This design was run with a modified .lib file in place of the original IHP SG13G2 PDK's. Gate delays, capacitances and power were changed (see the excerpt below), so these are not the results of the original IHP SG13G2. The PDK's .lef, .gds and wire RC files are unchanged.

### src/rtl/dmem_pkg.sv
// Shared types for the data-memory arbiter: requester identity, the RAM access payload
// and the bus widths used by the interface, the top and the read tracker.
package dmem_pkg;

    localparam int ADDR_W = 32;
    localparam int DATA_W = 32;
    localparam int MASK_W = 4;
    localparam int HOLD_W = 8;

    typedef enum logic {
        OWN_C = 1'b0,
        OWN_D = 1'b1
    } owner_e;

    typedef struct packed {
        logic              we;
        logic [ADDR_W-1:0] addr;
        logic [DATA_W-1:0] wdata;
        logic [MASK_W-1:0] wmask;
    } mem_req_t;

    localparam mem_req_t MEM_REQ_IDLE = '0;

    function automatic owner_e other_owner(owner_e o);
        return (o == OWN_C) ? OWN_D : OWN_C;
    endfunction

endpackage

### src/rtl/dmem_arbiter_if.sv
// Bundle of the core port (c_*), the debug port (d_*) and the RAM port (ram_*).
// The arbiter connects through the slave modport; requesters and RAM sit on the master side.
interface dmem_arbiter_if;
    import dmem_pkg::*;

    logic              c_req;
    logic              c_we;
    logic [ADDR_W-1:0] c_addr;
    logic [DATA_W-1:0] c_wdata;
    logic [MASK_W-1:0] c_wmask;
    logic              c_gnt;
    logic              c_stall;
    logic              c_rvalid;
    logic [DATA_W-1:0] c_rdata;

    logic              d_req;
    logic              d_we;
    logic [ADDR_W-1:0] d_addr;
    logic [DATA_W-1:0] d_wdata;
    logic [MASK_W-1:0] d_wmask;
    logic              d_lock;
    logic              d_gnt;
    logic              d_rvalid;
    logic [DATA_W-1:0] d_rdata;

    logic              ram_oe;
    logic              ram_we;
    logic [ADDR_W-1:0] ram_addr;
    logic [DATA_W-1:0] ram_wdata;
    logic [MASK_W-1:0] ram_wmask;
    logic [DATA_W-1:0] ram_rdata;

    modport slave (
        input  c_req, c_we, c_addr, c_wdata, c_wmask,
        output c_gnt, c_stall, c_rvalid, c_rdata,
        input  d_req, d_we, d_addr, d_wdata, d_wmask, d_lock,
        output d_gnt, d_rvalid, d_rdata,
        output ram_oe, ram_we, ram_addr, ram_wdata, ram_wmask,
        input  ram_rdata
    );

    modport master (
        output c_req, c_we, c_addr, c_wdata, c_wmask,
        input  c_gnt, c_stall, c_rvalid, c_rdata,
        output d_req, d_we, d_addr, d_wdata, d_wmask, d_lock,
        input  d_gnt, d_rvalid, d_rdata,
        input  ram_oe, ram_we, ram_addr, ram_wdata, ram_wmask,
        output ram_rdata
    );

endinterface

### src/rtl/dmem_rd_tracker.sv
// Tracks accepted reads through the RAM latency and steers the returning data
// to whichever port issued the read.
module dmem_rd_tracker
    import dmem_pkg::*;
#(
    parameter int RD_LAT = 1
) (
    input  logic              clk,
    input  logic              rst,
    input  logic              push_i,
    input  owner_e            owner_i,
    input  logic [DATA_W-1:0] ram_rdata_i,
    output logic              c_rvalid_o,
    output logic [DATA_W-1:0] c_rdata_o,
    output logic              d_rvalid_o,
    output logic [DATA_W-1:0] d_rdata_o
);

    logic [RD_LAT-1:0] valid_q;
    owner_e            owner_q [RD_LAT];
    logic              out_valid;
    owner_e            out_owner;

    // NOTE: the owner column is reset along with valid so the routing never sees X.
    always_ff @(posedge clk or posedge rst) begin
        if (rst) begin
            valid_q <= '0;
            for (int i = 0; i < RD_LAT; i++) begin
                owner_q[i] <= OWN_C;
            end
        end else begin
            valid_q[0] <= push_i;
            owner_q[0] <= owner_i;
            for (int i = 1; i < RD_LAT; i++) begin
                valid_q[i] <= valid_q[i-1];
                owner_q[i] <= owner_q[i-1];
            end
        end
    end

    assign out_valid  = valid_q[RD_LAT-1];
    assign out_owner  = owner_q[RD_LAT-1];

    assign c_rvalid_o = out_valid & (out_owner == OWN_C);
    assign d_rvalid_o = out_valid & (out_owner == OWN_D);
    assign c_rdata_o  = c_rvalid_o ? ram_rdata_i : '0;
    assign d_rdata_o  = d_rvalid_o ? ram_rdata_i : '0;

endmodule

### src/rtl/dmem_arbiter.sv
// Shares one data-RAM port between the core (C) and a debug/loader master (D):
// per-cycle grant, round-robin on ties, optional D lock bounded by a starvation count.
module dmem_arbiter
    import dmem_pkg::*;
#(
    parameter int RD_LAT   = 1,
    parameter int MAX_HOLD = 16
) (
    input  logic           clk,
    input  logic           rst,
    dmem_arbiter_if.slave  bus
);

    mem_req_t          c_pl;
    mem_req_t          d_pl;
    mem_req_t          ram_pl;

    owner_e            last_owner_q, last_owner_d;
    logic              lock_q, lock_d;
    logic [HOLD_W-1:0] hold_cnt_q, hold_cnt_d;

    logic              lock_live;
    logic              lock_wins;
    logic              c_gnt;
    logic              d_gnt;
    logic              any_gnt;

    assign c_pl = '{we: bus.c_we, addr: bus.c_addr, wdata: bus.c_wdata, wmask: bus.c_wmask};
    assign d_pl = '{we: bus.d_we, addr: bus.d_addr, wdata: bus.d_wdata, wmask: bus.d_wmask};

    // The lock only counts while D is still asking for it this cycle.
    assign lock_live = lock_q & bus.d_req & bus.d_lock;
    assign lock_wins = lock_live && (hold_cnt_q < HOLD_W'(MAX_HOLD));

    // NOTE: every output of a combinational block gets a default first, so no path infers a latch.
    always_comb begin
        c_gnt = 1'b0;
        d_gnt = 1'b0;
        if (!rst) begin
            if (bus.c_req && bus.d_req) begin
                if (lock_wins || other_owner(last_owner_q) == OWN_D) begin
                    d_gnt = 1'b1;
                end else begin
                    c_gnt = 1'b1;
                end
            end else begin
                c_gnt = bus.c_req;
                d_gnt = bus.d_req;
            end
        end
    end

    assign any_gnt = c_gnt | d_gnt;

    always_comb begin
        ram_pl = MEM_REQ_IDLE;
        if (c_gnt) begin
            ram_pl = c_pl;
        end else if (d_gnt) begin
            ram_pl = d_pl;
        end
    end

    assign bus.ram_oe    = any_gnt & ~ram_pl.we;
    assign bus.ram_we    = any_gnt &  ram_pl.we;
    assign bus.ram_addr  = ram_pl.addr;
    assign bus.ram_wdata = ram_pl.wdata;
    assign bus.ram_wmask = ram_pl.wmask;

    assign bus.c_gnt   = c_gnt;
    assign bus.d_gnt   = d_gnt;
    assign bus.c_stall = bus.c_req & ~c_gnt & ~rst;

    always_comb begin
        last_owner_d = last_owner_q;
        if (c_gnt) begin
            last_owner_d = OWN_C;
        end else if (d_gnt) begin
            last_owner_d = OWN_D;
        end

        lock_d = lock_q;
        if (!bus.d_req || !bus.d_lock) begin
            lock_d = 1'b0;
        end else if (d_gnt) begin
            lock_d = 1'b1;
        end

        // Counts only D grants won through the lock against a waiting core.
        hold_cnt_d = hold_cnt_q;
        if (c_gnt || !bus.d_req || !bus.d_lock) begin
            hold_cnt_d = '0;
        end else if (d_gnt && lock_live && bus.c_req) begin
            hold_cnt_d = hold_cnt_q + 1'b1;
        end
    end

    // NOTE: sequential state uses non-blocking assignments only.
    always_ff @(posedge clk or posedge rst) begin
        if (rst) begin
            last_owner_q <= OWN_D;
            lock_q       <= 1'b0;
            hold_cnt_q   <= '0;
        end else begin
            last_owner_q <= last_owner_d;
            lock_q       <= lock_d;
            hold_cnt_q   <= hold_cnt_d;
        end
    end

    dmem_rd_tracker #(
        .RD_LAT (RD_LAT)
    ) u_rd_tracker (
        .clk         (clk),
        .rst         (rst),
        .push_i      (bus.ram_oe),
        .owner_i     (c_gnt ? OWN_C : OWN_D),
        .ram_rdata_i (bus.ram_rdata),
        .c_rvalid_o  (bus.c_rvalid),
        .c_rdata_o   (bus.c_rdata),
        .d_rvalid_o  (bus.d_rvalid),
        .d_rdata_o   (bus.d_rdata)
    );

endmodule

### src/flat_wrapper.sv
// flat-port wrapper written by rule: the top's interface ports become plain ports
module dmem_arbiter_flat import dmem_pkg::*;
#(
    parameter int RD_LAT   = 1,
    parameter int MAX_HOLD = 16
)
  (clk, rst, bus_c_req, bus_c_we, bus_c_addr, bus_c_wdata, bus_c_wmask, bus_c_gnt, bus_c_stall, bus_c_rvalid, bus_c_rdata, bus_d_req, bus_d_we, bus_d_addr, bus_d_wdata, bus_d_wmask, bus_d_lock, bus_d_gnt, bus_d_rvalid, bus_d_rdata, bus_ram_oe, bus_ram_we, bus_ram_addr, bus_ram_wdata, bus_ram_wmask, bus_ram_rdata);
  dmem_arbiter_if bus_i ();
  input  logic clk;
  input  logic rst;
  input wire logic [$bits(bus_i.c_req)-1:0] bus_c_req;
  input wire logic [$bits(bus_i.c_we)-1:0] bus_c_we;
  input wire logic [$bits(bus_i.c_addr)-1:0] bus_c_addr;
  input wire logic [$bits(bus_i.c_wdata)-1:0] bus_c_wdata;
  input wire logic [$bits(bus_i.c_wmask)-1:0] bus_c_wmask;
  output wire logic [$bits(bus_i.c_gnt)-1:0] bus_c_gnt;
  output wire logic [$bits(bus_i.c_stall)-1:0] bus_c_stall;
  output wire logic [$bits(bus_i.c_rvalid)-1:0] bus_c_rvalid;
  output wire logic [$bits(bus_i.c_rdata)-1:0] bus_c_rdata;
  input wire logic [$bits(bus_i.d_req)-1:0] bus_d_req;
  input wire logic [$bits(bus_i.d_we)-1:0] bus_d_we;
  input wire logic [$bits(bus_i.d_addr)-1:0] bus_d_addr;
  input wire logic [$bits(bus_i.d_wdata)-1:0] bus_d_wdata;
  input wire logic [$bits(bus_i.d_wmask)-1:0] bus_d_wmask;
  input wire logic [$bits(bus_i.d_lock)-1:0] bus_d_lock;
  output wire logic [$bits(bus_i.d_gnt)-1:0] bus_d_gnt;
  output wire logic [$bits(bus_i.d_rvalid)-1:0] bus_d_rvalid;
  output wire logic [$bits(bus_i.d_rdata)-1:0] bus_d_rdata;
  output wire logic [$bits(bus_i.ram_oe)-1:0] bus_ram_oe;
  output wire logic [$bits(bus_i.ram_we)-1:0] bus_ram_we;
  output wire logic [$bits(bus_i.ram_addr)-1:0] bus_ram_addr;
  output wire logic [$bits(bus_i.ram_wdata)-1:0] bus_ram_wdata;
  output wire logic [$bits(bus_i.ram_wmask)-1:0] bus_ram_wmask;
  input wire logic [$bits(bus_i.ram_rdata)-1:0] bus_ram_rdata;
  assign bus_i.c_req = bus_c_req;
  assign bus_i.c_we = bus_c_we;
  assign bus_i.c_addr = bus_c_addr;
  assign bus_i.c_wdata = bus_c_wdata;
  assign bus_i.c_wmask = bus_c_wmask;
  assign bus_c_gnt = bus_i.c_gnt;
  assign bus_c_stall = bus_i.c_stall;
  assign bus_c_rvalid = bus_i.c_rvalid;
  assign bus_c_rdata = bus_i.c_rdata;
  assign bus_i.d_req = bus_d_req;
  assign bus_i.d_we = bus_d_we;
  assign bus_i.d_addr = bus_d_addr;
  assign bus_i.d_wdata = bus_d_wdata;
  assign bus_i.d_wmask = bus_d_wmask;
  assign bus_i.d_lock = bus_d_lock;
  assign bus_d_gnt = bus_i.d_gnt;
  assign bus_d_rvalid = bus_i.d_rvalid;
  assign bus_d_rdata = bus_i.d_rdata;
  assign bus_ram_oe = bus_i.ram_oe;
  assign bus_ram_we = bus_i.ram_we;
  assign bus_ram_addr = bus_i.ram_addr;
  assign bus_ram_wdata = bus_i.ram_wdata;
  assign bus_ram_wmask = bus_i.ram_wmask;
  assign bus_i.ram_rdata = bus_ram_rdata;
  dmem_arbiter #(.RD_LAT(RD_LAT), .MAX_HOLD(MAX_HOLD)) u_core (.clk(clk), .rst(rst), .bus(bus_i));
endmodule
### config.mk
export PLATFORM = ihp-sg13g2
export DESIGN_NAME = dmem_arbiter_flat
export DESIGN_NICKNAME = d
export VERILOG_FILES = /design/src/rtl/dmem_pkg.sv /design/src/rtl/dmem_arbiter_if.sv /design/src/rtl/dmem_rd_tracker.sv /design/src/rtl/dmem_arbiter.sv /design/src/flat_wrapper.sv
export SDC_FILE = /design/constraint.sdc
export NUM_CORES = 1
export LEC_CHECK = 0
export BUFFER_PORTS_ARGS = -buffer_cell sg13g2_buf_1
export CORE_MARGIN = 20
export CORE_UTILIZATION = 38
export CTS_BUF_LIST = sg13g2_buf_2 sg13g2_buf_4 sg13g2_buf_8
export DETAILED_ROUTE_END_ITERATION = 8
export LIB_FILES = /design/modified/sg13g2_stdcell_typ_1p20V_25C.lib
export PLACE_DENSITY_LB_ADDON = 0.12
export SYNTH_ARGS = -nofsm -noshare
export SYNTH_HDL_FRONTEND = slang
export SYNTH_HIERARCHICAL = 1
export SYNTH_SLANG_ARGS = --single-unit
### constraint.sdc
create_clock -name clk -period 3.55 [get_ports clk]
set_input_delay 0.1775 -clock clk [delete_from_list [all_inputs] [get_ports clk]]
set_output_delay 0.1775 -clock clk [all_outputs]
set_load 0.01 [all_outputs]
### ihp-sg13g2_excerpts/config.mk
# Excerpt of ihp-sg13g2/config.mk
# A value set with ?= is a default, which the design's own settings replace.
export DONT_USE_CELLS += \
sg13g2_lgcp_1 \
sg13g2_sighold \
sg13g2_slgcp_1 \
sg13g2_dfrbp_2
export CORE_MARGIN ?= 17.5
export PLACE_DENSITY ?= 0.65
export MIN_ROUTING_LAYER    ?= Metal2
export MAX_ROUTING_LAYER    ?= Metal5
### ihp-sg13g2_excerpts/tech.lef
# Excerpt of ihp-sg13g2/lef/sg13g2_tech.lef
LAYER Metal2
  TYPE ROUTING ;
  DIRECTION VERTICAL ;
  PITCH 0.48 ;
  WIDTH 0.20 ;
END Metal2
LAYER Metal3
  TYPE ROUTING ;
  DIRECTION HORIZONTAL ;
  PITCH 0.42 ;
  WIDTH 0.20 ;
END Metal3
LAYER Metal4
  TYPE ROUTING ;
  DIRECTION VERTICAL ;
  PITCH 0.48 ;
  WIDTH 0.20 ;
END Metal4
LAYER Metal5
  TYPE ROUTING ;
  DIRECTION HORIZONTAL ;
  PITCH 0.42 ;
  WIDTH 0.20 ;
END Metal5
# Excerpt of ihp-sg13g2/lef/sg13g2_stdcell.lef
SITE CoreSite
  CLASS CORE ;
  SIZE 0.48 BY 3.78 ;
END CoreSite
### ihp-sg13g2_excerpts/setRC.tcl
# Excerpt of ihp-sg13g2/setRC.tcl
# kohm/um and pF/um, for estimates until the routed wires are extracted.
set_layer_rc -layer Metal2 -resistance 2.53519E-03 -capacitance 1.69121E-04
set_layer_rc -layer Metal3 -resistance 1.54329E-03 -capacitance 1.82832E-04
set_layer_rc -layer Metal4 -resistance 6.31424E-04 -capacitance 1.66454E-04
set_layer_rc -layer Metal5 -resistance 6.84051E-04 -capacitance 8.57431E-05
set_wire_rc -signal -resistance 2.07259E-03 -capacitance 1.73072E-04
set_wire_rc -clock -resistance 2.48603E-03 -capacitance 1.44812E-04
### ihp-sg13g2_excerpts/modified/cells.lib
/* modified .lib (not the original values) */
/* Excerpt of the modified library that the flow read. It holds, for a selection of cell families,
   the type with the most instances after synthesis of the first run. It also covers part of the
   worst setup path after layout of the first run. Some of that path's arcs have their delay table,
   with only the index points near the path's slews and loads. The other tables are samples, cut to
   their first index points. Everything else is left out. */
/* /design/modified/sg13g2_stdcell_typ_1p20V_25C.lib (modified) */
library (sg13g2_stdcell_typ_1p20V_25C) {
  delay_model : table_lookup;
  capacitive_load_unit (1,pf);
  leakage_power_unit : "1pW";
  time_unit : "1ns";
  voltage_unit : "1V";
  nom_voltage : 1.2;
  power_lut_template (POWER_7x7ds1) {
    variable_1 : input_transition_time;
    variable_2 : total_output_net_capacitance;
  }
  lu_table_template (TIMING_DELAY_7x7ds1) {
    variable_1 : input_net_transition;
    variable_2 : total_output_net_capacitance;
  }
  power_lut_template (passive_POWER_7x1ds1) {
    variable_1 : input_transition_time;
  }
  cell (sg13g2_a21oi_1) {
    area : 9.072;
    cell_leakage_power : 180.874;
    pin (Y) {
      direction : "output";
      function : "!((A1*A2)+B1)";
      timing () {
        related_pin : "A1";
        timing_sense : negative_unate;
        timing_type : combinational;
        cell_rise (TIMING_DELAY_7x7ds1) {
          index_1 ("0.0186, 0.0966");
          index_2 ("0.001, 0.0234, 0.039");
          values ( \
            "0.0666125, 0.253758, 0.381605", \
            "0.10316, 0.29985, 0.428299" \
          );
        }
      }
    }
    pin (A1) {
      direction : "input";
      capacitance : 0.00352629;
      rise_capacitance : 0.00349353;
      fall_capacitance : 0.00355905;
    }
    pin (A2) {
      direction : "input";
      capacitance : 0.0035679;
      rise_capacitance : 0.00362211;
      fall_capacitance : 0.0035137;
    }
    pin (B1) {
      direction : "input";
      capacitance : 0.0033676;
      rise_capacitance : 0.0034501;
      fall_capacitance : 0.00328511;
    }
  }
  cell (sg13g2_and2_1) {
    area : 9.072;
    cell_leakage_power : 151.371;
    pin (X) {
      direction : "output";
      function : "(A*B)";
      timing () {
        related_pin : "A";
        timing_sense : positive_unate;
        timing_type : combinational;
        cell_rise (TIMING_DELAY_7x7ds1) {
          index_1 ("0.0186, 0.0966, 0.174");
          index_2 ("0.001, 0.0234");
          values ( \
            "0.11138, 0.226938", \
            "0.165458, 0.282652", \
            "0.200946, 0.319528" \
          );
        }
      }
      internal_power () {
        related_pin : "B";
        rise_power (POWER_7x7ds1) {
          index_1 ("0.0186, 0.0966");
          index_2 ("0.001, 0.0234, 0.039");
          values ( \
            "0.0147801, 0.0155413, 0.0155458", \
            "0.0143138, 0.0149952, 0.0151774" \
          );
        }
      }
    }
    pin (A) {
      direction : "input";
      capacitance : 0.00233916;
      rise_capacitance : 0.00234082;
      fall_capacitance : 0.00233748;
    }
    pin (B) {
      direction : "input";
      capacitance : 0.00233323;
      rise_capacitance : 0.00238234;
      fall_capacitance : 0.00228412;
    }
  }
  cell (sg13g2_buf_1) {
    area : 7.2576;
    pin (X) {
      direction : "output";
      function : "A";
      timing () {
        related_pin : "A";
        timing_sense : positive_unate;
        timing_type : combinational;
        cell_rise (TIMING_DELAY_7x7ds1) {
          index_1 ("0.0186, 0.0966, 0.174, 0.3294");
          index_2 ("0.001, 0.0234, 0.039");
          values ( \
            "0.055168, 0.128, 0.176369", \
            "0.0921015, 0.165643, 0.214091", \
            "0.115205, 0.189565, 0.237921", \
            "0.147528, 0.225001, 0.273266" \
          );
        }
      }
    }
    pin (A) {
      direction : "input";
      capacitance : 0.00278397;
      rise_capacitance : 0.00282006;
      fall_capacitance : 0.00274788;
    }
  }
  cell (sg13g2_buf_8) {
    area : 23.5872;
    cell_leakage_power : 616.494;
    pin (X) {
      direction : "output";
      function : "A";
    }
    pin (A) {
      direction : "input";
      capacitance : 0.0105359;
      rise_capacitance : 0.0107119;
      fall_capacitance : 0.0103599;
    }
  }
  cell (sg13g2_dfrbpq_1) {
    area : 48.9888;
    cell_leakage_power : 607.514;
    pin (Q) {
      direction : "output";
      function : "IQ";
      timing () {
        related_pin : "CLK";
        timing_sense : non_unate;
        timing_type : rising_edge;
        cell_rise (TIMING_DELAY_7x7ds1) {
          index_1 ("0.0186, 0.0966, 0.174");
          index_2 ("0.001, 0.0234");
          values ( \
            "0.226652, 0.321256", \
            "0.28113, 0.376568", \
            "0.31835, 0.413612" \
          );
        }
      }
    }
    pin (CLK) {
      direction : "input";
      capacitance : 0.00293586;
      rise_capacitance : 0.00314751;
      fall_capacitance : 0.00268893;
      internal_power () {
        rise_power (passive_POWER_7x1ds1) {
          index_1 ("0.0186, 0.0966");
          values ( \
            "0.0174539, 0.0168436" \
          );
        }
      }
    }
    pin (D) {
      direction : "input";
      capacitance : 0.0015048;
      rise_capacitance : 0.0014941;
      fall_capacitance : 0.0015155;
    }
    pin (RESET_B) {
      direction : "input";
      capacitance : 0.00539186;
      rise_capacitance : 0.00540239;
      fall_capacitance : 0.00538308;
    }
    ff (IQ,IQN) {
      clear : "RESET_B'";
      clocked_on : "CLK";
      next_state : "D";
    }
  }
  cell (sg13g2_inv_1) {
    area : 5.4432;
    cell_leakage_power : 65.5233;
    pin (Y) {
      direction : "output";
      function : "!(A)";
      timing () {
        related_pin : "A";
        timing_sense : negative_unate;
        timing_type : combinational;
        cell_rise (TIMING_DELAY_7x7ds1) {
          index_1 ("0.0186, 0.0966, 0.174");
          index_2 ("0.001, 0.0234");
          values ( \
            "0.0195365, 0.0806521", \
            "0.0378417, 0.12101", \
            "0.0469863, 0.152978" \
          );
        }
      }
    }
    pin (A) {
      direction : "input";
      capacitance : 0.00367034;
      rise_capacitance : 0.00373658;
      fall_capacitance : 0.00360411;
    }
  }
  cell (sg13g2_nand2_1) {
    area : 7.2576;
    cell_leakage_power : 73.9335;
    pin (Y) {
      direction : "output";
      function : "!(A*B)";
    }
    pin (A) {
      direction : "input";
      capacitance : 0.00305909;
      rise_capacitance : 0.0031033;
      fall_capacitance : 0.00301487;
    }
    pin (B) {
      direction : "input";
      capacitance : 0.00315681;
      rise_capacitance : 0.00328179;
      fall_capacitance : 0.00303181;
    }
  }
  cell (sg13g2_nand2b_1) {
    area : 9.072;
    pin (Y) {
      direction : "output";
      function : "!(!A_N*B)";
      timing () {
        related_pin : "B";
        timing_sense : negative_unate;
        timing_type : combinational;
        cell_fall (TIMING_DELAY_7x7ds1) {
          index_1 ("0.0186, 0.0966, 0.174");
          index_2 ("0.001, 0.0234, 0.039");
          values ( \
            "0.0617043, 0.215985, 0.320233", \
            "0.0997056, 0.273785, 0.379541", \
            "0.122944, 0.324095, 0.43512" \
          );
        }
      }
    }
    pin (A_N) {
      direction : "input";
      capacitance : 0.00237671;
      rise_capacitance : 0.00240843;
      fall_capacitance : 0.002345;
    }
    pin (B) {
      direction : "input";
      capacitance : 0.00320689;
      rise_capacitance : 0.00333233;
      fall_capacitance : 0.00308146;
    }
  }
  cell (sg13g2_nor2_1) {
    area : 7.2576;
    cell_leakage_power : 129.361;
    pin (Y) {
      direction : "output";
      function : "!(A+B)";
    }
    pin (A) {
      direction : "input";
      capacitance : 0.00337515;
      rise_capacitance : 0.00334352;
      fall_capacitance : 0.00340679;
    }
    pin (B) {
      direction : "input";
      capacitance : 0.00324016;
      rise_capacitance : 0.00332197;
      fall_capacitance : 0.00315833;
    }
  }
  cell (sg13g2_nor4_2) {
    area : 21.7728;
    pin (Y) {
      direction : "output";
      function : "!(A+B+C+D)";
      timing () {
        related_pin : "D";
        timing_sense : negative_unate;
        timing_type : combinational;
        cell_rise (TIMING_DELAY_7x7ds1) {
          index_1 ("0.0966, 0.174");
          index_2 ("0.001, 0.0468");
          values ( \
            "0.121152, 0.511743", \
            "0.146174, 0.54997" \
          );
        }
      }
    }
    pin (A) {
      direction : "input";
      capacitance : 0.00639236;
      rise_capacitance : 0.00631851;
      fall_capacitance : 0.00646619;
    }
    pin (B) {
      direction : "input";
      capacitance : 0.00634605;
      rise_capacitance : 0.00632679;
      fall_capacitance : 0.0063653;
    }
    pin (C) {
      direction : "input";
      capacitance : 0.00629599;
      rise_capacitance : 0.00632717;
      fall_capacitance : 0.00626481;
    }
    pin (D) {
      direction : "input";
      capacitance : 0.00614271;
      rise_capacitance : 0.00634773;
      fall_capacitance : 0.00593768;
    }
  }
  cell (sg13g2_o21ai_1) {
    area : 9.072;
    cell_leakage_power : 111.443;
    pin (Y) {
      direction : "output";
      function : "!((A1+A2)*B1)";
      timing () {
        related_pin : "A2";
        timing_sense : negative_unate;
        timing_type : combinational;
        cell_fall (TIMING_DELAY_7x7ds1) {
          index_1 ("0.174, 0.3294, 0.6408");
          index_2 ("0.001, 0.0234");
          values ( \
            "0.076024, 0.199629", \
            "0.0912048, 0.246651", \
            "0.106964, 0.317575" \
          );
        }
      }
      internal_power () {
        related_pin : "B1";
        rise_power (POWER_7x7ds1) {
          index_1 ("0.0186, 0.0966, 0.174");
          index_2 ("0.001, 0.0234, 0.039");
          values ( \
            "0.00252016, 0.0032844, 0.00327306", \
            "0.00229194, 0.00293317, 0.00299116", \
            "0.00251259, 0.00271791, 0.00292082" \
          );
        }
      }
    }
    pin (A1) {
      direction : "input";
      capacitance : 0.00330412;
      rise_capacitance : 0.0033949;
      fall_capacitance : 0.00321334;
    }
    pin (A2) {
      direction : "input";
      capacitance : 0.00327379;
      rise_capacitance : 0.00345699;
      fall_capacitance : 0.00309059;
    }
    pin (B1) {
      direction : "input";
      capacitance : 0.00314544;
      rise_capacitance : 0.00323363;
      fall_capacitance : 0.00305725;
    }
  }
  cell (sg13g2_or3_1) {
    area : 12.7008;
    cell_leakage_power : 193.858;
    pin (X) {
      direction : "output";
      function : "(A+B+C)";
      timing () {
        related_pin : "A";
        timing_sense : positive_unate;
        timing_type : combinational;
        cell_rise (TIMING_DELAY_7x7ds1) {
          index_1 ("0.0186, 0.0966");
          index_2 ("0.001, 0.0234");
          values ( \
            "0.0748854, 0.153349", \
            "0.122313, 0.201233" \
          );
        }
      }
    }
    pin (A) {
      direction : "input";
      capacitance : 0.00267206;
      rise_capacitance : 0.00268295;
      fall_capacitance : 0.00266117;
    }
    pin (B) {
      direction : "input";
      capacitance : 0.00260346;
      rise_capacitance : 0.00264131;
      fall_capacitance : 0.00256561;
    }
    pin (C) {
      direction : "input";
      capacitance : 0.00247517;
      rise_capacitance : 0.00257437;
      fall_capacitance : 0.00237598;
    }
  }
  cell (sg13g2_xor2_1) {
    area : 14.5152;
    cell_leakage_power : 164.487;
    pin (X) {
      direction : "output";
      function : "(A^B)";
      timing () {
        related_pin : "A";
        timing_sense : non_unate;
        timing_type : combinational;
        cell_rise (TIMING_DELAY_7x7ds1) {
          index_1 ("0.0186, 0.0966, 0.174");
          index_2 ("0.001, 0.0234, 0.039");
          values ( \
            "0.0522663, 0.169694, 0.250119", \
            "0.0777322, 0.199153, 0.27984", \
            "0.0933165, 0.223951, 0.305314" \
          );
        }
      }
    }
    pin (A) {
      direction : "input";
      capacitance : 0.00712413;
      rise_capacitance : 0.00720893;
      fall_capacitance : 0.00703933;
    }
    pin (B) {
      direction : "input";
      capacitance : 0.00636816;
      rise_capacitance : 0.00646879;
      fall_capacitance : 0.00626752;
    }
  }
}
# results with the modified .lib
# == Use of the excerpt's cells after synthesis of the first run ==
# synth_cells_by_type
cell,count,total_area_um2
o21ai_1,78,707.6
inv_1,75,408.2
nand2_1,73,529.8
and2_1,65,589.7
dfrbpq_1,12,587.9
nor2_1,11,79.8
buf_8,8,188.7
xor2_1,4,58.1
a21oi_1,4,36.3
or3_1,2,25.4
nand2b_1,2,18.1
nor4_2,1,21.8
buf_1,1,7.3
types not in the excerpt (15),34,386.5
total,370,3645.1

# == Slew, load and delay along the final worst setup path of the first run ==
# Extracted parasitics: loads include the wires, and delays are computed at the effective capacitance, not at the whole load.
# layout_launch
kind,register -> output
launch_clock_arrival_ns,0.1929
# layout_path_arcs
cell,pins,edges,input_wire_delay_ns,in_slew_ns,load_pF,cell_delay_ns
dfrbpq_1,CLK -> Q,rise -> rise,0.0000,0.0477,0.0215,0.3338
nand2b_1,B -> Y,rise -> fall,0.0002,0.1371,0.0112,0.1978
nor4_2,D -> Y,fall -> rise,0.0002,0.1424,0.0380,0.4577
o21ai_1,A2 -> Y,rise -> fall,0.0004,0.5152,0.0034,0.1210
nand2_1,B -> Y,fall -> rise,0.0000,0.0909,0.0238,0.2143
buf_1,A -> X,rise -> rise,0.0001,0.1840,0.0282,0.2067
buf_1,A -> X,rise -> rise,0.0003,0.1352,0.0378,0.2221
buf_1,A -> X,rise -> rise,0.0003,0.1772,0.0387,0.2372
o21ai_1,A2 -> Y,rise -> fall,0.0006,0.1812,0.0055,0.1020
buf_1,A -> X,fall -> fall,0.0000,0.0607,0.0138,0.1134
# layout_path_end
t_arrival_ns,2.4015
t_required_ns,3.3725
setup_slack_ns,0.9710

# results with the modified .lib
==> flow_summary.yaml, run 1 <==
floorplan:
  dieArea_um2: 19000
  tap_cells: 0
  dieHeight_um: 138
  io-pin-count: 314
  start_util: 0.396
  num_rows: 25
  die_x_um: 138
  core_um2: 9210
synth:
  synth_common_cells: "o21ai_1, inv_1, nand2_1"
  syn_avg_cell_area_um2: 9.85
  synth_compound_area_frac: 0.212
  ys.flop_type: "dfrbpq_1"
  yosys.area_share.simple: 0.387
  ys_ff_latch: 12
  synth.cell_area_um2: 3650
  yosysWarnings: 5
  synth_most_common_cell: "o21ai_1"
  synth-seq-area-share: 0.161
  syn_inst: 370
  synth_cell_types: 28
  synth_xor_area_frac: 0.0239
  synthMuxAreaShare: 0
  synth_top_area_frac: 0.194
  ys_top_cells_by_area: "o21ai_1, and2_1, dfrbpq_1"
  synth_comb_area_leader: "simple AND/OR/NAND/NOR gates"
  synth_top_cell_by_area: "o21ai_1"
  synthesis.nets: 545
global_routing:
  grt_util_all_layers: 0.122
  grt_pass1_vias: 3282
  antenna_found_initial: 0
  grt_max_degree: 9
  overflow: 0
  grt_pass1_wl_mm: 25.6
placement:
  gp_congestion: 0.698
  numPortBuffers: 313
  dp_cells: 692
  dp_slack_ns: 1.14
  dp_hpwl_mm: 16.0
worst_setup_path:
  path_max_fanout: 8
  path_common_cell: "buf_1"
  critPathMaxStageDelay_ns: 0.46
  cp_cell_sequence: "nand2b_1 > nor4_2 > o21ai_1 > nand2_1 > buf_1 > buf_1 > buf_1 > o21ai_1 > buf_1"
  crit_arrival_ns: 2.40
  worstSetupEndpointType: "output port"
  reg2reg_depth: 5
  path_class: "reg2out"
  critPathLaunchType: "flip-flop"
  crit_path_top_delay_cell: "nor4_2"
  critical_path_required_ns: 3.37
sta:
  rsz0062_at_grt: "no"
  setup_viol: 0
  hold_slack_ns: 0.193
  clock_skew_ns: 0.00281
  fmax_ghz: 0.388
  slew_headroom: 0.795
  tightestPinTransition_ns: 0.515
  setup_tns_ns: 0
  fin_crit_sh: 0.726
  min_period_ns: 2.58
  drv_fanout: 0
  slew_violations: 0
  setup_slack_ns: 0.971
  hold_viol_final: 0
cts:
  cts_sinks: 12
  cts_root_buf: "buf_4"
  h-tree-depth: 1
  numCtsBuffers: 3
  clock_path_buffers: 2
  cts_tree: "done"
  hold_buffers: 0
  cts.repair.resized: 0
  clock_latency_ns: 0.19
  cts.clk_slew.worst_paths_ns: 0.05
  cts_setup_buffers: 0
detailed_routing:
  drt-vias-per-instance: 4.85
  wl_mm: 17.4
  antenna_left: 0
  dr.pass1.iters: 4
  drc: 0
  avgRoutedWirePerCell_um: 25.1
  drt_iter0_drc: 271
  dr_total_vias: 3370
final_layout:
  drive_gt1_frac: 0.0115
  antenna_cells: 0
  areaGrowthSynthToFinish_pct: 59.9
  seq_area_um2: 588
  post-route-util: 0.633
  nFillCells: 585
  multiInputGateArea_um2: 2270
  fin_cells: 695
  num-nets-final: 872
pwr:
  leakagePower_uw: 0.355
  ir_drop_v: 0.00207
  p_per_area_nw_per_um2: 99.8
hold_path:
  hold_path_class: "in2reg"
  hold_depth: 2
job:
  cap_violations: 0
status:
  status: "complete, no violations"
worst paths after layout:
path,from,slack (ns),to
worst max-delay path,u_core/lock_q,0.97,bus_ram_addr[22]
worst min-delay path,bus_c_we,0.19,u_core/u_rd_tracker/out_valid
worst max register to register,u_core/hold_cnt_q[1],1.62,u_core/hold_cnt_q[6]
worst min register to register,u_core/hold_cnt_q[7],0.48,u_core/hold_cnt_q[7]
max in group asynchronous,rst,2.85,u_core/hold_cnt_q[6]
min in group asynchronous,rst,0.30,u_core/u_rd_tracker/out_valid
placed cells by master (no fill, tap or decap), types with 2 or more instances in the layout:
| cell | count |
|---|---|
| buf_1 | 346 |
| o21ai_1 | 78 |
| inv_1 | 75 |
| nand2_1 | 73 |
| and2_1 | 65 |
| dfrbpq_1 | 12 |
| nor2_1 | 11 |
| a21oi_1 | 4 |
| xor2_1 | 4 |
| buf_4 | 3 |
| nor3_1 | 3 |
| nand2b_1 | 2 |
| nor2b_1 | 2 |
| nand3_1 | 2 |
| nand4_1 | 2 |
| or3_1 | 2 |
| xnor2_1 | 2 |
flip-flops by register name, indices dropped and copies added (netlist names):
register,count
u_core/lock_q,1
u_core/u_rd_tracker/out_valid,1
u_core/hold_cnt_q,8
u_core/last_owner_q,1
u_core/u_rd_tracker/out_owner,1
report_power, final:
| part | switching, µW | total [µW] | internal [µW] |
|---|---|---|---|
| clock | 27.0 | 62.7 | 35.4 |
| combinational | 120 | 225 | 105 |
| sequential | 1.54 | 294 | 293 |
| total | 149 | 582 | 433 |
per-stage QoR:
stage               instance area, µm²  total power, µW
detailed placement                5790              522
global route                      5830              610
finish                            5830              582
global placement                  5790              518
floorplan                         3650              419
CTS                               5830              583
metal layers:
metal	global-route usage	up-vias	wire length, µm
Metal1	-	1777	-
Metal4	0	4	320
Metal5	0	-	30
Metal2	0.310	1509	8960
Metal3	0.192	80	8120
cell type report:
| class | instances | share of cell area |
|---|---|---|
| flip-flops and latches | 12 | 0.101 |
| multi-input cells | 258 | 0.389 |
| repair buffers | 346 | 0.431 |
| clock buffers | 3 | 0.00747 |
| inverters | 76 | 0.0719 |
critical path: cells and delay by family (launching register included):
family	cells	cell delay, ns
AND/OR/NAND/NOR	3	0.87
flip-flops	1	0.33
AO/OA/AOI/OAI	2	0.22
buffers and inverters	4	0.78
cells by family (layout without fill, tap and decap cells):
kind of cell / Yosys count / count (layout)
AND/OR/NAND/NOR: 168 / 168
buffers and inverters: 100 / 425
AO/OA/AOI/OAI: 84 / 84
flip-flops: 12 / 12
XOR/XNOR: 6 / 6
Note: power is estimated with default switching activity, not from simulation.
==> run 2, diff against run 1 <==
- ABC_AREA: unset -> 1
- CORE_UTILIZATION: 38 -> 35
- clock period: 3.55 -> 2.4 ns (I/O delays scaled with it)
# results with the modified .lib
==> run 2 against run 1 <==
Die area rose by 5.8%; flip-flop and latch count did not move; hold slack improved by 0.038 ns; register-to-register slack got worse by 1.0 ns; non-clock buffer count rose by 3; clock power rose by 54%; largest cell class unchanged; largest power group unchanged.
==> flow_summary.yaml, run 2 <==
status:
  status: "complete, no violations"
synth:
  synth-seq-area-share: 0.162
  ys_top_cells_by_area: "o21ai_1, dfrbpq_1, nor2b_1"
  yosys.area_share.simple: 0.378
  synth_common_cells: "inv_1, o21ai_1, nand2_1"
  synth_comb_area_leader: "simple AND/OR/NAND/NOR gates"
  synth_most_common_cell: "inv_1"
  syn_avg_cell_area_um2: 9.27
  synth_cell_types: 19
  synth_top_area_frac: 0.222
  synthesis.nets: 567
  ys.flop_type: "dfrbpq_1"
  synth.cell_area_um2: 3630
  synth_xor_area_frac: 0.0160
  synth_top_cell_by_area: "o21ai_1"
  synthMuxAreaShare: 0
  syn_inst: 392
  ys_ff_latch: 12
  yosysWarnings: 5
  synth_compound_area_frac: 0.225
detailed_routing:
  avgRoutedWirePerCell_um: 23.8
  antenna_left: 0
  wl_mm: 17.2
  dr_total_vias: 3429
  drt_iter0_drc: 209
  dr.pass1.iters: 4
  drc: 0
  drt-vias-per-instance: 4.75
sta:
  clock_skew_ns: 0.00217
  setup_slack_ns: 0.282
  hold_slack_ns: 0.231
  setup_tns_ns: 0
  fin_crit_sh: 0.883
  setup_viol: 0
  rsz0062_at_grt: "no"
  hold_viol_final: 0
  slew_headroom: 0.884
  slew_violations: 0
  drv_fanout: 0
  fmax_ghz: 0.472
  min_period_ns: 2.12
  tightestPinTransition_ns: 0.290
global_routing:
  antenna_found_initial: 0
  overflow: 0
  grt_max_degree: 9
  grt_pass1_vias: 3221
  grt_util_all_layers: 0.110
  grt_pass1_wl_mm: 24.0
worst_setup_path:
  path_max_fanout: 8
  worstSetupEndpointType: "output port"
  reg2reg_depth: 6
  critical_path_required_ns: 2.28
  path_class: "reg2out"
  crit_arrival_ns: 2.00
  critPathLaunchType: "flip-flop"
final_layout:
  largest_reg_flops: 8
  drive_gt1_frac: 0.0139
  nFillCells: 586
  top_register: "u_core/hold_cnt_q"
  num-nets-final: 899
  antenna_cells: 0
  layout_common_cells: "buf_1, inv_1, o21ai_1, nand2_1, nor2b_1"
  areaGrowthSynthToFinish_pct: 63.7
  layout_commonest_cell: "buf_1"
hold_path:
  hold_path_class: "in2reg"
  hold_depth: 3
placement:
  numPortBuffers: 313
  dp_slack_ns: 0.399
  dp_hpwl_mm: 15.9
  gp_congestion: 0.676
floorplan:
  core_um2: 9950
  io-pin-count: 314
  dieHeight_um: 142
  start_util: 0.365
  dieArea_um2: 20100
  num_rows: 26
  die_x_um: 142
  tap_cells: 0
cts:
  cts.clk_slew.worst_paths_ns: 0.05
  clock_latency_ns: 0.20
  hold_buffers: 0
  h-tree-depth: 1
  clock_path_buffers: 2
  cts_root_buf: "buf_4"
  cts_sinks: 12
  cts_tree: "done"
  cts.repair.resized: 0
  numCtsBuffers: 3
pwr:
  p_per_area_nw_per_um2: 152
  ir_drop_v: 0.00149
  finalPower_uw: 906
  leakagePower_uw: 0.452
job:
  cap_violations: 0
[run 2: cell types whose count changed after synthesis, sizes merged, moves of 2 or more]
cell	previous run	this run
a21oi	5	1
and2	65	0
buf	24	22
inv	76	97
nand2	73	77
nand2b	2	0
nor2	12	18
nor2b	3	65
nor3	3	1
o21ai	78	89
or3	2	0
xnor2	2	4
xor2	4	0
[run 2: cell type report]
type                            instances  area, µm²  share of cell area
Timing Repair Buffer                  349       2530               0.426
Multi-Input combinational cell        261       2250               0.378
Sequential cell                        12        588              0.0989
Inverter                               97        533              0.0897
Clock buffer                            3       43.5             0.00732
[run 2: metal layers]
metal / up-vias / share of wire / track usage / routed length [µm]
Metal1: 1836 / - / - / -
Metal2: 1501 / 0.50 / 0.270 / 8590
Metal3: 92 / 0.48 / 0.181 / 8180
Metal4: 0 / 0.025 / 0 / 431
Metal5: - / 0 / 0 / 0
[run 2: path summary, 6_finish.rpt]
| check | startpoint | slack (ns) | endpoint |
|---|---|---|---|
| max | u_core/hold_cnt_q[4] | 0.28 | bus_ram_addr[20] |
| max in group asynchronous | rst | 1.76 | u_core/hold_cnt_q[7] |
| min in group asynchronous | rst | 0.24 | u_core/u_rd_tracker/out_owner |
| min reg2reg | u_core/hold_cnt_q[3] | 0.44 | u_core/hold_cnt_q[3] |
| min | bus_d_lock | 0.23 | u_core/lock_q |
| max reg2reg | u_core/hold_cnt_q[0] | 0.62 | u_core/hold_cnt_q[7] |
[run 2: repair_timing]
item / in CTS / in global routing
setup endpoints to repair: 0 / 37
setup buffers: 0 / 2
endpoints found under the hold margin: 0 / 0
[run 2: metrics by stage]
| step | std cells | cell area (µm²) | utilization |
|---|---|---|---|
| floorplan | 392 | 3630 | - |
| global placement | 717 | 5890 | 0.592 |
| detailed placement | 717 | 5890 | 0.592 |
| CTS | 720 | 5930 | 0.596 |
| global route | 722 | 5950 | 0.597 |
| finish | 722 | 5950 | 0.597 |
[run 2: cell families after synthesis]
| kind of cell | count (synthesis) |
|---|---|
| simple gates | 167 |
| buf+inv | 119 |
| compound gates | 90 |
| flops | 12 |
| xor+xnor | 4 |
[run 2: critical path, cell delays in order (launching register included)]
cell      delay (ns)
dfrbpq_1        0.33
nor2_1          0.08
nand2_1         0.10
nor2_1          0.07
o21ai_1         0.20
inv_1           0.10
nor2_2          0.15
buf_1           0.21
buf_1           0.22
nand2_1         0.14
o21ai_1         0.07
buf_1           0.14
[run 2: power breakdown]
| group | internal [µW] | switching, µW |
|---|---|---|
| clock network | 52.5 | 43.9 |
| logic | 169 | 198 |
| registers | 438 | 4.51 |
| total | 659 | 247 |
==> run 3, diff against run 2 <==
- CORE_UTILIZATION: 35 -> 31
# results with the modified .lib
==> run 3 against run 2 <==
Count of clock-buffer cells in the layout unchanged; design area up 0.55%; hold slack better by 0.023 ns; flip-flop and latch count unchanged; clock skew up 0.00084 ns; sequential power about the same; via count down 3.3%; clock power down 1%; critical path depth up 1; die area up 9.2%; register-to-register slack worse by 0.12 ns; final cell count up 0.55%; critical endpoint is now bus_ram_wdata[12].
==> flow_summary.yaml, run 3 (synthesis results as in run 2) <==
sta:
  drv_fanout: 0
  setup_tns_ns: 0
  tightestPinTransition_ns: 0.291
  slew_violations: 0
  rsz0062_at_grt: "no"
  clock_skew_ns: 0.00302
  slew_headroom: 0.884
  setup_slack_ns: 0.220
  fmax_ghz: 0.459
  hold_viol_final: 0
  fin_crit_sh: 0.909
  min_period_ns: 2.18
  setup_viol: 0
  hold_slack_ns: 0.254
status:
  status: "complete, no violations"
global_routing:
  grt_util_all_layers: 0.101
  antenna_found_initial: 0
  grt_pass1_wl_mm: 24.2
  grt_max_degree: 9
  overflow: 0
  grt_pass1_vias: 3231
floorplan:
  num_rows: 27
  tap_cells: 0
  io-pin-count: 314
  dieHeight_um: 148
  dieArea_um2: 22000
  die_x_um: 148
  core_um2: 11000
  start_util: 0.330
final_layout:
  layout_commonest_cell: "buf_1"
  fin_cells: 726
  layout_common_cells: "buf_1, inv_1, o21ai_1, nand2_1, nor2b_1"
  drive_gt1_frac: 0.0165
  largest_reg_flops: 8
  top_register: "u_core/hold_cnt_q"
  antenna_cells: 0
  areaGrowthSynthToFinish_pct: 64.6
  nFillCells: 701
  num-nets-final: 903
hold_path:
  hold_path_class: "in2async"
detailed_routing:
  metal2_length_mm: 8.74
  antenna_left: 0
  dr.pass1.iters: 4
  dr_total_vias: 3317
  wl_mm: 17.0
  drt-vias-per-instance: 4.57
  metal4_length_um: 428
  avgRoutedWirePerCell_um: 23.4
  metal3_length_mm: 7.85
  drt_iter0_drc: 145
  drc: 0
worst_setup_path:
  path_class: "reg2out"
  crit_path_top_delay_cell: "dfrbpq_1"
  critPathTopFamily: "buffers and inverters"
  critPathMaxStageDelay_ns: 0.34
  crit_buf_inv: 5
  path_max_fanout: 8
  critPathLaunchType: "flip-flop"
  worstSetupEndpointType: "output port"
  crit_arrival_ns: 2.06
  cp_cell_sequence: "nor2_1 > nand2_1 > nor2_1 > o21ai_1 > inv_1 > nor2_2 > buf_2 > buf_2 > buf_1 > nand2_1 > o21ai_1 > buf_1"
  critical_path_required_ns: 2.28
cts:
  cts_tree: "done"
  cts_root_buf: "buf_4"
  clock_path_buffers: 2
  cts.clk_slew.worst_paths_ns: 0.05
  clock_latency_ns: 0.19
  hold_buffers: 0
  cts_sinks: 12
  numCtsBuffers: 3
  h-tree-depth: 1
placement:
  numPortBuffers: 313
  dp_slack_ns: 0.350
  dp_cells: 721
  dp_hpwl_mm: 15.9
  gp_congestion: 0.693
pwr:
  finalPower_uw: 906
  p_per_area_nw_per_um2: 151
  leakagePower_uw: 0.560
  ir_drop_v: 0.00489
job:
  cap_violations: 0
[run 3: stage by stage]
stage | utilization | cell area [µm²]
2_1_floorplan | - | 3630
3_3_place_gp | 0.537 | 5920
3_5_place_dp | 0.537 | 5920
4_1_cts | 0.541 | 5960
5_1_grt | 0.542 | 5980
6_report | 0.542 | 5980
[run 3: area by class of cell]
class	count	area, µm²	share of cell area
inverter	97	533	0.0892
multi-input combinational	261	2250	0.376
sequential	12	588	0.0983
timing repair buffer	353	2570	0.429
clock buffer	3	43.5	0.00728
[run 3: timing repair]
action                                  in CTS  in global routing
gates resized for setup                      0                  2
setup buffers                                0                  2
endpoints found under the setup margin       0                  7
[run 3: worst reg2reg max path, delay by kind of cell (launching register included)]
kind                   cells  stage delay [ns]
buffers and inverters      3             0.43
flip-flops                 1             0.34
AND/OR/NAND/NOR            4             0.41
AO/OA/AOI/OAI              3             0.55
[run 3: path summary, 6_finish.rpt]
path                                 startpoint                       endpoint  slack [ns]  depth (start not counted)
setup / recovery           u_core/hold_cnt_q[4]              bus_ram_wdata[12]        0.22                         12
hold / removal                              rst  u_core/u_rd_tracker/out_valid        0.25                          2
setup reg to reg           u_core/hold_cnt_q[4]           u_core/hold_cnt_q[5]        0.50                         10
hold reg to reg            u_core/hold_cnt_q[7]           u_core/hold_cnt_q[7]        0.43                          2
max in group asynchronous                   rst           u_core/hold_cnt_q[5]        1.74                          3
min in group clk                     bus_d_lock                  u_core/lock_q        0.25                          3
[run 3: power breakdown]
| group | total [µW] | internal (µW) | switching (µW) |
|---|---|---|---|
| clock network | 95.3 | 52.4 | 42.4 |
| logic | 368 | 171 | 197 |
| registers | 442 | 438 | 4.50 |
| total | 906 | 661 | 244 |
[run 3: metal layers]
metal,global-route usage,vias to the layer above,share of wire
Metal1,-,1845,-
Metal2,0.251,1414,0.51
Metal3,0.160,58,0.46
Metal4,0.00191,0,0.025
Metal5,0,-,0
